`config.mk`:
```
export PLATFORM = ihp-sg13g2
export DESIGN_NAME = imem_boot_loader_flat
export DESIGN_NICKNAME = d
export VERILOG_FILES = /design/src/rtl/imem_boot_loader_if.sv /design/src/rtl/imem_boot_loader.sv /design/src/flat_wrapper.sv
export SDC_FILE = /design/constraint.sdc
export NUM_CORES = 1
export LEC_CHECK = 0
export BUFFER_PORTS_ARGS = -buffer_cell sg13g2_buf_4
export CAP_MARGIN = 20
export CORE_MARGIN = 20
export CORE_UTILIZATION = 45
export DETAILED_ROUTE_END_ITERATION = 10
export PLACE_DENSITY_LB_ADDON = 0.08
export SLEW_MARGIN = 20
export SYNTH_ARGS = -nofsm -noshare
export SYNTH_HDL_FRONTEND = slang
export SYNTH_SLANG_ARGS = --single-unit
```
`constraint.sdc`:
```
create_clock -name clk -period 2.96 [get_ports clk]
set_clock_uncertainty 0.2 [all_clocks]
set_input_delay 0.444 -clock clk [delete_from_list [all_inputs] [get_ports clk]]
set_output_delay 0.444 -clock clk [all_outputs]
set_load 0.01 [all_outputs]
```
`src/rtl/imem_boot_loader_if.sv`:
```
// Byte-stream input and imem/core-control outputs of the boot loader.
// master = loader side, slave = host byte source plus core/imem side.
interface imem_boot_loader_if #(
  parameter int ADDR_W = 8
);
  logic              in_valid;
  logic [7:0]        in_data;
  logic              in_ready;
  logic              imem_we;
  logic [ADDR_W-1:0] imem_addr;
  logic [31:0]       imem_wdata;
  logic              core_reset;
  logic              done;
  logic              error;

  modport master (
    input  in_valid, in_data,
    output in_ready, imem_we, imem_addr, imem_wdata, core_reset, done, error
  );

  modport slave (
    output in_valid, in_data,
    input  in_ready, imem_we, imem_addr, imem_wdata, core_reset, done, error
  );
endinterface

```
`src/rtl/imem_boot_loader.sv`:
```
// Streams a checksummed program image into imem; write pulse 1 cycle after a word's 4th byte.
// in_ready high in load states, low in DONE/ERR and during reset; core held in reset until verified.
module imem_boot_loader #(
  parameter int ADDR_W = 8
) (
  input logic                clk,
  input logic                reset,
  imem_boot_loader_if.master lb
);
  localparam int DEPTH = 2 ** ADDR_W;

  typedef enum logic [2:0] {HDR_LO, HDR_HI, DATA, CSUM, DONE, ERR} state_t;

  state_t      state, state_next;
  logic [15:0] count;
  logic [15:0] word_idx;
  logic [1:0]  byte_idx;
  logic [23:0] word_buf;
  logic [7:0]  xor_acc;
  logic        accept;
  logic        last_byte;
  logic [15:0] full_count;

  assign lb.in_ready = !reset && (state != DONE) && (state != ERR);
  assign accept      = lb.in_valid && lb.in_ready;
  assign full_count  = {lb.in_data, count[7:0]};
  assign last_byte   = (byte_idx == 2'd3) && (word_idx == count - 16'd1);

  always_ff @(posedge clk) begin
    if (reset) state <= HDR_LO;
    else       state <= state_next;
  end

  always_comb begin
    state_next = state;
    case (state)
      HDR_LO: if (accept) state_next = HDR_HI;
      HDR_HI: begin
        if (accept) begin
          if (32'(full_count) > DEPTH) state_next = ERR;
          else if (full_count == 16'd0) state_next = CSUM;
          else                          state_next = DATA;
        end
      end
      DATA: if (accept && last_byte) state_next = CSUM;
      CSUM: begin
        if (accept) state_next = (lb.in_data == xor_acc) ? DONE : ERR;
      end
      default: state_next = state;
    endcase
  end

  always_ff @(posedge clk) begin
    if (reset) begin
      count         <= '0;
      word_idx      <= '0;
      byte_idx      <= '0;
      word_buf      <= '0;
      xor_acc       <= '0;
      lb.imem_we    <= 1'b0;
      lb.imem_addr  <= '0;
      lb.imem_wdata <= '0;
      lb.done       <= 1'b0;
      lb.error      <= 1'b0;
      lb.core_reset <= 1'b1;
    end else begin
      lb.imem_we    <= 1'b0;
      lb.done       <= (state_next == DONE);
      lb.error      <= (state_next == ERR);
      lb.core_reset <= (state_next != DONE);
      if (accept) begin
        // The checksum byte itself is excluded from the running XOR.
        if (state != CSUM) xor_acc <= xor_acc ^ lb.in_data;
        case (state)
          HDR_LO: count[7:0]  <= lb.in_data;
          HDR_HI: count[15:8] <= lb.in_data;
          DATA: begin
            byte_idx <= byte_idx + 2'd1;
            case (byte_idx)
              2'd0: word_buf[7:0]   <= lb.in_data;
              2'd1: word_buf[15:8]  <= lb.in_data;
              2'd2: word_buf[23:16] <= lb.in_data;
              default: begin
                lb.imem_we    <= 1'b1;
                lb.imem_addr  <= word_idx[ADDR_W-1:0];
                lb.imem_wdata <= {lb.in_data, word_buf};
                word_idx      <= word_idx + 16'd1;
              end
            endcase
          end
          default: ;
        endcase
      end
    end
  end
endmodule
```
`src/flat_wrapper.sv`:
```
// flat-port wrapper written by rule: the top's interface ports become plain ports
module imem_boot_loader_flat 
#(
  parameter int ADDR_W = 8
)
  (clk, reset, lb_in_valid, lb_in_data, lb_in_ready, lb_imem_we, lb_imem_addr, lb_imem_wdata, lb_core_reset, lb_done, lb_error);
  imem_boot_loader_if #(.ADDR_W(ADDR_W)) lb_i ();
  input logic clk;
  input logic reset;
  input wire logic [$bits(lb_i.in_valid)-1:0] lb_in_valid;
  input wire logic [$bits(lb_i.in_data)-1:0] lb_in_data;
  output wire logic [$bits(lb_i.in_ready)-1:0] lb_in_ready;
  output wire logic [$bits(lb_i.imem_we)-1:0] lb_imem_we;
  output wire logic [$bits(lb_i.imem_addr)-1:0] lb_imem_addr;
  output wire logic [$bits(lb_i.imem_wdata)-1:0] lb_imem_wdata;
  output wire logic [$bits(lb_i.core_reset)-1:0] lb_core_reset;
  output wire logic [$bits(lb_i.done)-1:0] lb_done;
  output wire logic [$bits(lb_i.error)-1:0] lb_error;
  assign lb_i.in_valid = lb_in_valid;
  assign lb_i.in_data = lb_in_data;
  assign lb_in_ready = lb_i.in_ready;
  assign lb_imem_we = lb_i.imem_we;
  assign lb_imem_addr = lb_i.imem_addr;
  assign lb_imem_wdata = lb_i.imem_wdata;
  assign lb_core_reset = lb_i.core_reset;
  assign lb_done = lb_i.done;
  assign lb_error = lb_i.error;
  imem_boot_loader #(.ADDR_W(ADDR_W)) u_core (.clk(clk), .reset(reset), .lb(lb_i));
endmodule
```
=== Word level (Yosys, flattened, before mapping) ===
Cells that the tools add are included.

* Register bits after elaboration: 113
* Output and inout port bits: 45
* Input port bits: 11
* Logic and storage cells: 65

* Reductions and logical operators: 19
* $lt $le $gt $ge: 1
* Bitwise logic cells: 4
* Muxes and demuxes: 9
* Add/sub/neg operators: 3
* Equality and inequality tests: 14

{| class="wikitable"
|+ Operators with widths
! operator !! number
|-
| adder 16 x 1 -> 16 bit (second input constant) || 1
|-
| equality test 16 bit || 1
|-
| > comparator 16 x 9 -> 1 bit (second input constant) || 1
|-
| zero test 16 bit || 1
|-
| subtractor 16 x 1 -> 16 bit (second input constant) || 1
|-
| 2-to-1 mux 3 bit || 5
|-
| case mux 3 bit (4 select lines) || 1
|-
| AND reduction 3 bit || 4
|-
| != test 3 bit (second input constant) || 3
|-
| equality test 8 bit || 1
|-
| AND reduction 2 bit || 4
|-
| XOR 8 bit || 1
|-
| equality test 3 x 2 -> 1 bit (second input constant) || 2
|-
| equality test 3 bit (second input constant) || 2
|-
| OR reduction 3 bit || 2
|-
| logical AND 1 bit || 5
|-
| equality test 2 bit (second input constant) || 2
|-
| equality test 3 x 1 -> 1 bit (second input constant) || 1
|-
| zero test 3 bit || 1
|-
| 2-to-1 mux 1 bit || 3
|-
| != test 3 x 2 -> 1 bit (second input constant) || 1
|-
| inverter 1 bit || 3
|-
| adder 2 x 1 -> 2 bit (second input constant) || 1
|-
| equality test 2 x 1 -> 1 bit (second input constant) || 1
|-
| other kinds (2) || 2
|}

=== Depth between registers and ports, before layout ===
Gate-level depths: netlist of the first run.

* Depth after elaboration: 8
* Gate-level depth with buffers: 9
* Depth with buffers taken out: 6

=== Least setup slack after synthesis of the first run ===
OpenSTA, ideal clock, no wires.

* Kind: input to register
* From: input reset
* To: register u_core.word_idx[15]
* Setup time: 0.122 ns
* Arrival: 1.364 ns
* Required time: 2.638 ns
* Buffers on the path: 2
* Cell stages on the path: 7
* Setup slack: 1.274 ns
* Cells stage by stage: buf_1 or4_1 buf_1 nor4_2 nand4_1 xor2_1 nor2_1

* Word-level cells in the longest chain between the ends: 5

{| class="wikitable"
|+ RTL lines
! item !! RTL line !! source
|-
| start: declaration || flat_wrapper.sv:9 || <nowiki>input logic reset;</nowiki>
|-
| zero test 1 bit || imem_boot_loader.sv:24 || <nowiki>assign lb.in_ready = !reset && (state != DONE) && (state != ERR);</nowiki>
|-
| logical AND 1 bit (2 in series) || imem_boot_loader.sv:24 ||
|-
| logical AND 1 bit || imem_boot_loader.sv:25 || <nowiki>assign accept = lb.in_valid && lb.in_ready;</nowiki>
|-
| AND reduction 3 bit (no source line) || -- ||
|-
| end signal: assignment || imem_boot_loader.sv:87 || <nowiki>word_idx <= word_idx + 16'd1;</nowiki>
|-
| end: declaration || imem_boot_loader.sv:16 || <nowiki>logic [15:0] word_idx;</nowiki>
|}

Parallel ways exist; a longest one is shown, timed or not.
A chain may end at the register's enable or synchronous reset.

=== Worst setup path in the final report of the first run ===
* From: register u_core.state[1]
* To: register u_core.lb.imem_wdata[24] (netlist name)

* Word-level cells in the longest chain between the ends: 5
* Elaborated cells on any way between the ends: 7

{| class="wikitable"
|+ RTL lines
! item !! RTL line !! source
|-
| start: declaration || imem_boot_loader.sv:14 || <nowiki>state_t state, state_next;</nowiki>
|-
| start signal: assignment || imem_boot_loader.sv:31 || <nowiki>else state <= state_next;</nowiki>
|-
| != test 3 bit || imem_boot_loader.sv:24 ||
|-
| logical AND 1 bit (2 in series) || imem_boot_loader.sv:24 ||
|-
| logical AND 1 bit || imem_boot_loader.sv:25 ||
|-
| AND reduction 3 bit (no source line) (*) || -- ||
|}

Mark *: on every way between the ends. The rest lies on a longest branch, timed or not.

==> results_dict.tcl, run 1 <==
set metrics [dict create \
    status "finished, violations left" \
    violations "fanout limit" \
    cpLargestDelayFamily "buffers and inverters" \
    wl_per_cell_um 23.09 \
    drive_gt1_share_pct 13.22 \
    timing_worst_slew_pin_value_ns 0.5659 \
    cts-resized-gates 0 \
    floorplan.initialDensity_pct 45.94 \
    critPathKind "reg -> reg" \
    grt_usage_pct 7.403 \
    vias 4463 \
    maxSlewHeadroom_pct 77.43 \
    n_tap_cell 0 \
    dpl.hpwl_um 14010 \
    setup.worst_path.start_class "register" \
    cts_buffer_depth 3 \
    finalCritPeriodShare_pct 60.43 \
    path_buf_inv 4 \
    grt_start_max_net_pins 17 \
    place_congestion 0.4949 \
    grt_pass1_vias 4690 \
    fin_crit_ns 1.789 \
    hp-class "in -> reg" \
    crit_path_frequent_cell "buf_1" \
    ys_warn_count 1 \
    seq_area_um2 5536 \
    wl_um 19210 \
    num_rows 39 \
    synth_top_area_share_pct 54.58 \
    ys_seq_area_share_pct 54.58 \
    drt_iter0_drc 165 \
    grt_pass1_wl_um 30460 \
    port_buffers 55 \
    max_freq_ghz 0.5591 \
    fin_setup_tns_ns 0 \
    vias_per_cell 5.364 \
    critPathRequiredTime_ns 3.00 \
    cts_root_buf "buf_8" \
    synth_cells 603 \
    die_w_um 190.1 \
    cpMaxStageDelayCell "or4_1" \
    cts_sinks 113 \
    vdd_drop_max_mv 7.211 \
    die_h_um 190.1 \
    timing.rr.start "u_core.state[1]$_SDFF_PP0_" \
    postSynthAreaPerCell_um2 16.82 \
    setup_violations 0 \
    path_cells "nand3b_1 -> or4_1 -> inv_1 -> buf_1 -> buf_1 -> buf_1 -> nand2_1 -> a21oi_1" \
    rsz0062_at_grt "false" \
    nets 830 \
    worstSkewPairLatency_ns 0.37 \
    critPathLaunch "u_core.state[1]$_SDFF_PP0_" \
    dpl_cell_area_um2 11700 \
    cp-end-kind "register" \
    netlist_area_um2 10140 \
    grt_antenna_before_repair 0 \
    overflow 0 \
    cts_made_buffers 49 \
    multi_input_area_um2 4142 \
    antennaDiodeCount 0 \
    leakagePower_nw 630.1 \
    ios 56 \
    hold_viol_final 0 \
    ant_nets 0 \
    max_stage_delay_ns 0.27 \
    num-fill-cells 1179 \
    synth_area_leader_cell "dfrbpq_1" \
    drv_cap 0 \
    cts_tree "built" \
    cts_setup_buffers 0 \
    final_area_um2 13280 \
    worstPathArrival_ns 1.83 \
    drv_fanout 1 \
    dieArea_um2 36150 \
    synth-seq-cells 113 \
    synthTopCellsByArea "dfrbpq_1, nand2_1, a21oi_1" \
    holdBufCountCts 0 \
    area_delta_synth_final_pct 30.97 \
    synth_cell_type_count 32 \
    min-delay-start "lb_in_valid" \
    worstPathMaxFanout 8 \
    drc 0 \
    drtPass1Iterations 4 \
    core-area_um2 22080 \
    htree_levels 5 \
    drv_slew 0 \
    pwr_density_cell_nw_per_um2 338.0 \
    path_clk_slew_ns 0.02 \
]
worst paths after layout:
kind | to | slack (ns) | cells past startpoint
max reg2reg | u_core.lb.imem_wdata[24]$_SDFFE_PP0P_ | 1.17 | 8
min | u_core.state[2]$_SDFF_PP0_ | 0.07 | 3
max | u_core.lb.imem_wdata[24]$_SDFFE_PP0P_ | 1.17 | 8
min reg2reg | u_core.word_buf[10]$_SDFFE_PP0P_ | 0.09 | 2
cells in the mapped netlist:
master and count:
nand2_1 137, dfrbpq_1 113, a21oi_1 76, buf_1 40, nor2_1 40, xor2_1 36
nand2b_1 26, mux2_1 14, nor3_1 13, xnor2_1 12, inv_1 11, nand3_1 11
and2_1 10, buf_2 6, nand4_1 6, nor2b_1 6, nand3b_1 5, nor4_1 5
or3_1 5, a22oi_1 4, nor4_2 4, o21ai_1 4, or4_1 4, and4_1 3
and3_1 2, buf_4 2, nor3_2 2, or2_1 2, a21o_1 1, a221oi_1 1
buf_8 1, tiehi 1
tightest hold or removal path: cells and delay by family:
family	cells	cell delay [ns]
buffers and inverters	1	0.06
AOI/OAI and AO/OA	1	0.06
and+or+nand+nor	1	0.04
per-stage QoR:
step	setup slack, ns	hold slack [ns]	power (mW)	utilization, %	instances
finish	1.171	0.06911	4.490	60.17	832
floorplan	1.274	0.07330	2.224	-	715
global route	0.9971	0.03741	4.623	60.17	832
global placement	0.9981	0.08552	2.261	52.98	768
detailed placement	0.9590	0.08925	2.263	52.98	768
CTS	1.150	0.06252	4.516	60.17	832
per-layer routing:
layer	global-route usage [%]	vias to the layer above	routed length [um]
Metal3	12.28	58	8962
Metal5	0	-	0
Metal1	-	2402	-
Metal4	0.02481	0	192
Metal2	17.94	2003	10060
final cells by class:
class	instances	share of cell area, %
flip-flops and latches	113	41.67
clock buffers	49	11.32
tie cells	113	6.174
repair buffers	102	8.578
clock inverters	15	0.6147
inverters	11	0.4508
multi-input cells	429	31.18
registers in the layout, summed over array words and instances, names as in the netlist:
register and flops:
u_core.lb.imem_we 1, u_core.lb.error 1, u_core.lb.imem_wdata 32, u_core.state 3, u_core.byte_idx 2, u_core.xor_acc 8, u_core.count 16, u_core.lb.core_reset 1
u_core.lb.done 1, u_core.word_idx 16, u_core.lb.imem_addr 8, u_core.word_buf 24
cells by family after synthesis:
kind of cell / count (synthesis) / synth area share, %
DFF: 113 / 54.58
buffers and inverters: 60 / 4.508
muxes: 14 / 2.505
AOI/OAI and AO/OA: 86 / 7.852
and+or+nand+nor: 281 / 23.61
other: 1 / 0.07156
xor gates and xnor gates: 48 / 6.870
report_power, final:
group,switching (mW),internal [mW]
Clock,0.625,1.61
Sequential,0.0109,2.09
Combinational,0.0901,0.0596
placed cells by master (no fill, tap or decap), types with 3 or more instances in the layout:
cell      Yosys  routed
nor4_1        5       5
buf_16        0      16
nand3b_1      5       5
nor4_2        4       4
nand3_1      11      11
a21oi_1      76      76
tiehi         1     113
nor2b_1       6       6
nand2_1     137     137
mux2_1       14      14
xor2_1       36      36
buf_8         1      33
o21ai_1       4       4
buf_1        40      47
or4_1         4       4
nor2_1       40      40
and2_1       10      10
a22oi_1       4       4
or3_1         5       5
buf_4         2      55
inv_1        11      26
nand4_1       6       6
nor3_1       13      13
and4_1        3       3
xnor2_1      12      12
nand2b_1     26      26
dfrbpq_1    113     113
(Power assumes the default switching activity.)
==> inputs of run 2 (changes only) <==
Clock period 2.96 ns to 1.5 ns, I/O delays scaled along.
==> results_dict.tcl, run 2 (synthesized netlist as in run 1, its figures left out) <==
set metrics [dict create \
    status "finished, violations left" \
    violations "fanout limit" \
    drv_fanout 1 \
    r2r_end "u_core.word_idx[15]$_SDFFE_PP0P_" \
    min-delay-start "lb_in_data[7]" \
    pwr-share-clk_pct 49.7 \
    core-area_um2 22080 \
    cp-end-kind "register" \
    setup_violations 0 \
    ios 56 \
    dpl_cell_area_um2 12110 \
    fin_total_pwr_mw 8.920 \
    finalCritPeriodShare_pct 99.77 \
    final_area_um2 14020 \
    p_int_mw 7.458 \
    wl_um 19360 \
    drv_slew 0 \
    cpLargestDelayFamily "simple AND/OR/NAND/NOR gates" \
    dpl.hpwl_um 14270 \
    overflow 0 \
    drtPass1Iterations 4 \
    path_cells "nand2b_1 -> or4_1 -> buf_8 -> nor4_2 -> buf_2 -> nand4_1 -> xor2_1 -> nor2_1" \
    grt_usage_pct 7.374 \
    setup.worst_path.start_class "register" \
    port_buffers 55 \
    max_stage_delay_ns 0.23 \
    reg_top3 "u_core.lb.imem_wdata (32), u_core.word_buf (24)" \
    drc 0 \
    pre_cts_ws_ns -0.1108 \
    hp-class "in -> reg" \
    drive_gt1_share_pct 17.06 \
    power.share.switching_pct 16.38 \
    top_layer "Metal4" \
    wl_metal4_um 278 \
    fin_setup_tns_ns 0 \
    p_sw_mw 1.461 \
    die_w_um 190.1 \
    pwr-share-comb_pct 3.9 \
    vias_per_cell 5.157 \
    timing_worst_slew_pin_value_ns 0.2672 \
    die_h_um 190.1 \
    vdd_drop_max_mv 24.92 \
    area_delta_synth_final_pct 38.25 \
    final_core_util_pct 63.51 \
    cts_tree "built" \
    place_congestion 0.4918 \
    wl_metal2_um 10360 \
    largest_register_ff_count 32 \
    path_clk_slew_ns 0.02 \
    r2r_cells 8 \
    num_rows 39 \
    setup_ws_ns 0.003485 \
    pwr-share-seq_pct 46.4 \
    r2r_slack_ns 0.003 \
    worstPathArrival_ns 1.54 \
    critPathKind "reg -> reg" \
    ant_nets 0 \
    cts_made_buffers 49 \
    worstSkewPairLatency_ns 0.37 \
    drt_iter0_drc 247 \
    floorplan.initialDensity_pct 45.94 \
    num-fill-cells 1141 \
    hold_depth 5 \
    nets 889 \
    leakagePower_nw 590.8 \
    holdWs_ns 0.06011 \
    n_tap_cell 0 \
    max_flop_register "u_core.lb.imem_wdata" \
    dieArea_um2 36150 \
    final_cell_mix "nand2_1, tiehi, dfrbpq_1" \
    rsz0062_at_grt "true" \
    grt_start_max_net_pins 17 \
    pwr_density_cell_nw_per_um2 636.1 \
    hold_end "u_core.lb.done$_SDFF_PP0_" \
    antennaDiodeCount 0 \
    cts_root_buf "buf_8" \
    dpl.cell_count 814 \
    fin_crit_ns 1.497 \
    cpMaxStageDelayCell "or4_1" \
    grt_pass1_wl_um 30740 \
    max_freq_ghz 0.6682 \
    worstPathMaxFanout 4 \
    grt_antenna_before_repair 0 \
    htree_levels 5 \
    wl_per_cell_um 21.73 \
    route.metal3.wl_um 8718 \
    vias 4595 \
    grt_pass1_vias 4857 \
    final_common_cell "nand2_1" \
    maxSlewHeadroom_pct 89.34 \
    path_buf_inv 2 \
    timing.rr.start "u_core.state[2]$_SDFF_PP0_" \
    critPathRequiredTime_ns 1.55 \
    hold_viol_final 0 \
    fin_cells 891 \
    cts_buffer_depth 3 \
    drv_cap 0 \
    cts_sinks 113 \
]
## run 2: cell types whose count changed in the layout (fill, tap and decap cells not counted), moves of 3 or more
cell           delta
buf_1            +25
buf_2            +18
buf_4             +5
buf_8             +4
dlygate4sd3_1     +6
nand2_1           -3
nand2_2           +3
nor3_1            -4
nor3_2            +4
nor4_1            -3
nor4_2            +3
## run 2: worst max path at each step
stage	cells past startpoint	endpoint	start	slack [ns]
after global routing	8	u_core.state[0]$_SDFF_PP0_	u_core.count[4]$_SDFFE_PP0P_	-0.07
after CTS	6	u_core.word_idx[15]$_SDFFE_PP0P_	u_core.state[2]$_SDFF_PP0_	-0.02
after detailed placement	7	u_core.word_idx[15]$_SDFFE_PP0P_	lb_in_valid	-0.11
after floorplan	8	u_core.word_idx[15]$_SDFFE_PP0P_	u_core.state[1]$_SDFF_PP0_	0.002
after global placement	7	u_core.word_idx[15]$_SDFFE_PP0P_	lb_in_valid	-0.08
final	8	u_core.word_idx[15]$_SDFFE_PP0P_	u_core.state[2]$_SDFF_PP0_	0.003
## run 2: cell type report
cell class / instances / area, um^2 / share of cell area [%]
Clock inverter: 15 / 81.65 / 0.5823
Timing Repair Buffer: 161 / 1794 / 12.80
Inverter: 11 / 61.69 / 0.4400
Tie cell: 113 / 820.1 / 5.849
Sequential cell: 113 / 5539 / 39.51
Clock buffer: 49 / 1504 / 10.73
Multi-Input combinational cell: 429 / 4220 / 30.10
## run 2: what timing repair did
item	in CTS	in global routing
gates cloned	0	0
endpoints found under the setup margin	7	64
hold endpoints to repair	14	0
setup buffers	0	7
hold buffers	6	0
resized for setup	2	28
pin swaps	5	16
## run 2: worst reg2reg max path, delay by kind of cell, from the launching register on
family	cells	stage delay, ns
AND/OR/NAND/NOR	5	0.63
flip-flops	1	0.18
buffers and inverters	2	0.23
XOR/XNOR	1	0.13
## run 2: per-layer routing
layer,global-route usage (%),up-vias
Metal4,0.2357,0
Metal1,-,2527
Metal5,0,-
Metal3,11.75,38
Metal2,18.28,2030
## run 2: power groups by stage
stage	registers, mW	logic (mW)	clock network [mW]
final	4.14	0.349	4.43
after global routing	4.14	0.388	4.64
after CTS	4.14	0.328	4.48
after detailed placement	4.17	0.317	0
after global placement	4.17	0.312	0
after floorplan	4.17	0.220	0
==> inputs of run 3 (changes only) <==
Settings changed: PLACE_DENSITY from default to 0.78, PLACE_DENSITY_LB_ADDON 0.08 to default, RECOVER_POWER from default to 50.
==> results_dict.tcl, run 3 (synthesized netlist as in run 1, its figures left out) <==
set metrics [dict create \
    ios 56 \
    dpl_cell_area_um2 12170 \
    critPathKind "reg -> reg" \
    cp-end-kind "register" \
    worstPathMaxFanout 8 \
    cts_buffer_depth 3 \
    final_core_util_pct 63.08 \
    n_tap_cell 0 \
    cts_sinks 113 \
    vias 4802 \
    multi_input_area_um2 4195 \
    grt_pass1_vias 4849 \
    setup_ws_ns -0.04126 \
    path_clk_slew_ns 0.02 \
    cts_tree "built" \
    grt_antenna_before_repair 0 \
    wl_um 20190 \
    hold_viol_final 0 \
    grtUsagemetal3_pct 11.56 \
    dieArea_um2 36150 \
    max_flop_register "u_core.lb.imem_wdata" \
    worstSkewPairLatency_ns 0.37 \
    drv_slew 0 \
    grt_pass1_wl_um 31540 \
    hp-class "in -> reg" \
    antennaDiodeCount 0 \
    max_freq_ghz 0.6488 \
    htree_levels 5 \
    overflow 0 \
    grt_start_max_net_pins 17 \
    seq_area_um2 5536 \
    port_buffers 55 \
    floorplan.initialDensity_pct 45.94 \
    rsz0062_at_grt "true" \
    final_area_um2 13930 \
    timing.rr.start "u_core.byte_idx[0]$_SDFFE_PP0P_" \
    fin_crit_ns 1.541 \
    area_delta_synth_final_pct 37.30 \
    final_common_cell "nand2_1" \
    pwr_density_cell_nw_per_um2 642.6 \
    core-area_um2 22080 \
    min-delay-start "reset" \
    r2r_end "u_core.lb.imem_wdata[7]$_SDFFE_PP0P_" \
    finalCritPeriodShare_pct 102.8 \
    fin_cells 893 \
    wl_per_cell_um 22.61 \
    die_w_um 190.1 \
    holdWs_ns 0.02962 \
    cts_made_buffers 49 \
    die_h_um 190.1 \
    nets 891 \
    dpl.cell_count 813 \
    cpMaxStageDelayCell "or4_1" \
    drv_fanout 1 \
    cts_root_buf "buf_8" \
    grt.busiest_layer "Metal2" \
    drv_cap 0 \
    drc 0 \
    critPathRequiredTime_ns 1.53 \
    dpl.hpwl_um 14680 \
    leakagePower_nw 606.5 \
    vias_per_cell 5.377 \
    maxSlewHeadroom_pct 89.68 \
    ant_nets 0 \
    r2r_cells 8 \
    drive_gt1_share_pct 10.75 \
    drtPass1Iterations 4 \
    largest_register_ff_count 32 \
    hold_depth 4 \
    violations "fanout limit, setup timing" \
    max_stage_delay_ns 0.25 \
    final_cell_mix "nand2_1, dfrbpq_1, tiehi" \
    setup_violations 9 \
    num_rows 39 \
    worstPathArrival_ns 1.57 \
    status "finished, violations left" \
    use_metal2_pct 19.18 \
    grt_usage_pct 7.474 \
    drt_iter0_drc 181 \
    r2r_slack_ns -0.04 \
    place_congestion 0.4958 \
    path_cells "nand3b_1 -> or4_1 -> buf_1 -> inv_1 -> buf_2 -> buf_4 -> nand2_1 -> a21oi_1" \
    setup.worst_path.start_class "register" \
    timing_worst_slew_pin_value_ns 0.2587 \
    vdd_drop_max_mv 8.523 \
    num-fill-cells 1072 \
    reg_top3 "u_core.lb.imem_wdata (32), u_core.word_buf (24)" \
    hold_end "u_core.byte_idx[1]$_SDFFE_PP0P_" \
    use_metal4_pct 0.03722 \
]
## run 3: cell count changes in the layout (fill, tap and decap cells not counted), sizes merged
cell / before / now
dlygate4sd3: 6 / 11
dlygate4sd2: 0 / 33
buf: 204 / 168
## run 3: layout make-up
class,count,area share [%]
Inverter,11,0.4300
Clock inverter,15,0.5863
Sequential cell,113,39.75
Clock buffer,49,10.80
Tie cell,113,5.889
Timing Repair Buffer,163,12.42
Multi-Input combinational cell,429,30.12
## run 3: routing by layer
layer | wire length (um) | share of wire, %
Metal5 | 6 | 0.030
Metal4 | 496 | 2.5
Metal3 | 8578 | 42
Metal2 | 11110 | 55
## run 3: stage by stage
| step | total power, mW | setup WS [ns] | setup TNS, ns |
|---|---|---|---|
| after floorplan | 4.388 | 0.001717 | 0 |
| after global placement | 4.479 | -0.02443 | -0.03779 |
| after detailed placement | 4.488 | -0.04030 | -0.2887 |
| after CTS | 8.961 | 0.002031 | 0 |
| after global routing | 9.166 | -0.1013 | -1.779 |
| final | 8.949 | -0.04126 | -0.1077 |
## run 3: worst max-delay path by stage
stage | cells after the start | endpoint | startpoint | slack, ns
finish | 8 | u_core.lb.imem_wdata[7]$_SDFFE_PP0P_ | u_core.byte_idx[0]$_SDFFE_PP0P_ | -0.04
global placement | 7 | u_core.word_idx[15]$_SDFFE_PP0P_ | lb_in_valid | -0.02
floorplan | 8 | u_core.word_idx[15]$_SDFFE_PP0P_ | u_core.state[1]$_SDFF_PP0_ | 0.002
global route | 7 | u_core.word_idx[6]$_SDFFE_PP0P_ | u_core.byte_idx[0]$_SDFFE_PP0P_ | -0.10
CTS | 7 | u_core.state[0]$_SDFF_PP0_ | u_core.count[4]$_SDFFE_PP0P_ | 0.002
detailed placement | 7 | u_core.word_idx[15]$_SDFFE_PP0P_ | lb_in_valid | -0.04
## run 3: power by group
| part | switching [mW] | total (mW) | internal (mW) |
|---|---|---|---|
| registers | 0.0150 | 4.14 | 4.12 |
| clock network | 1.26 | 4.45 | 3.18 |
| logic | 0.210 | 0.361 | 0.151 |
| total | 1.49 | 8.95 | 7.46 |
## run 3: timing repair
item,CTS,global route
endpoints found under the setup margin,5,42
hold endpoints to repair,23,0
pin swaps,4,5
setup buffers,2,3
hold buffers,11,0
resized for setup,2,14
## run 3: worst max-delay path, delay by kind of cell (launching register included)
kind | cells | cell delay, ns
buf+inv | 4 | 0.48
simple gates | 3 | 0.45
flops | 1 | 0.20
compound gates | 1 | 0.08
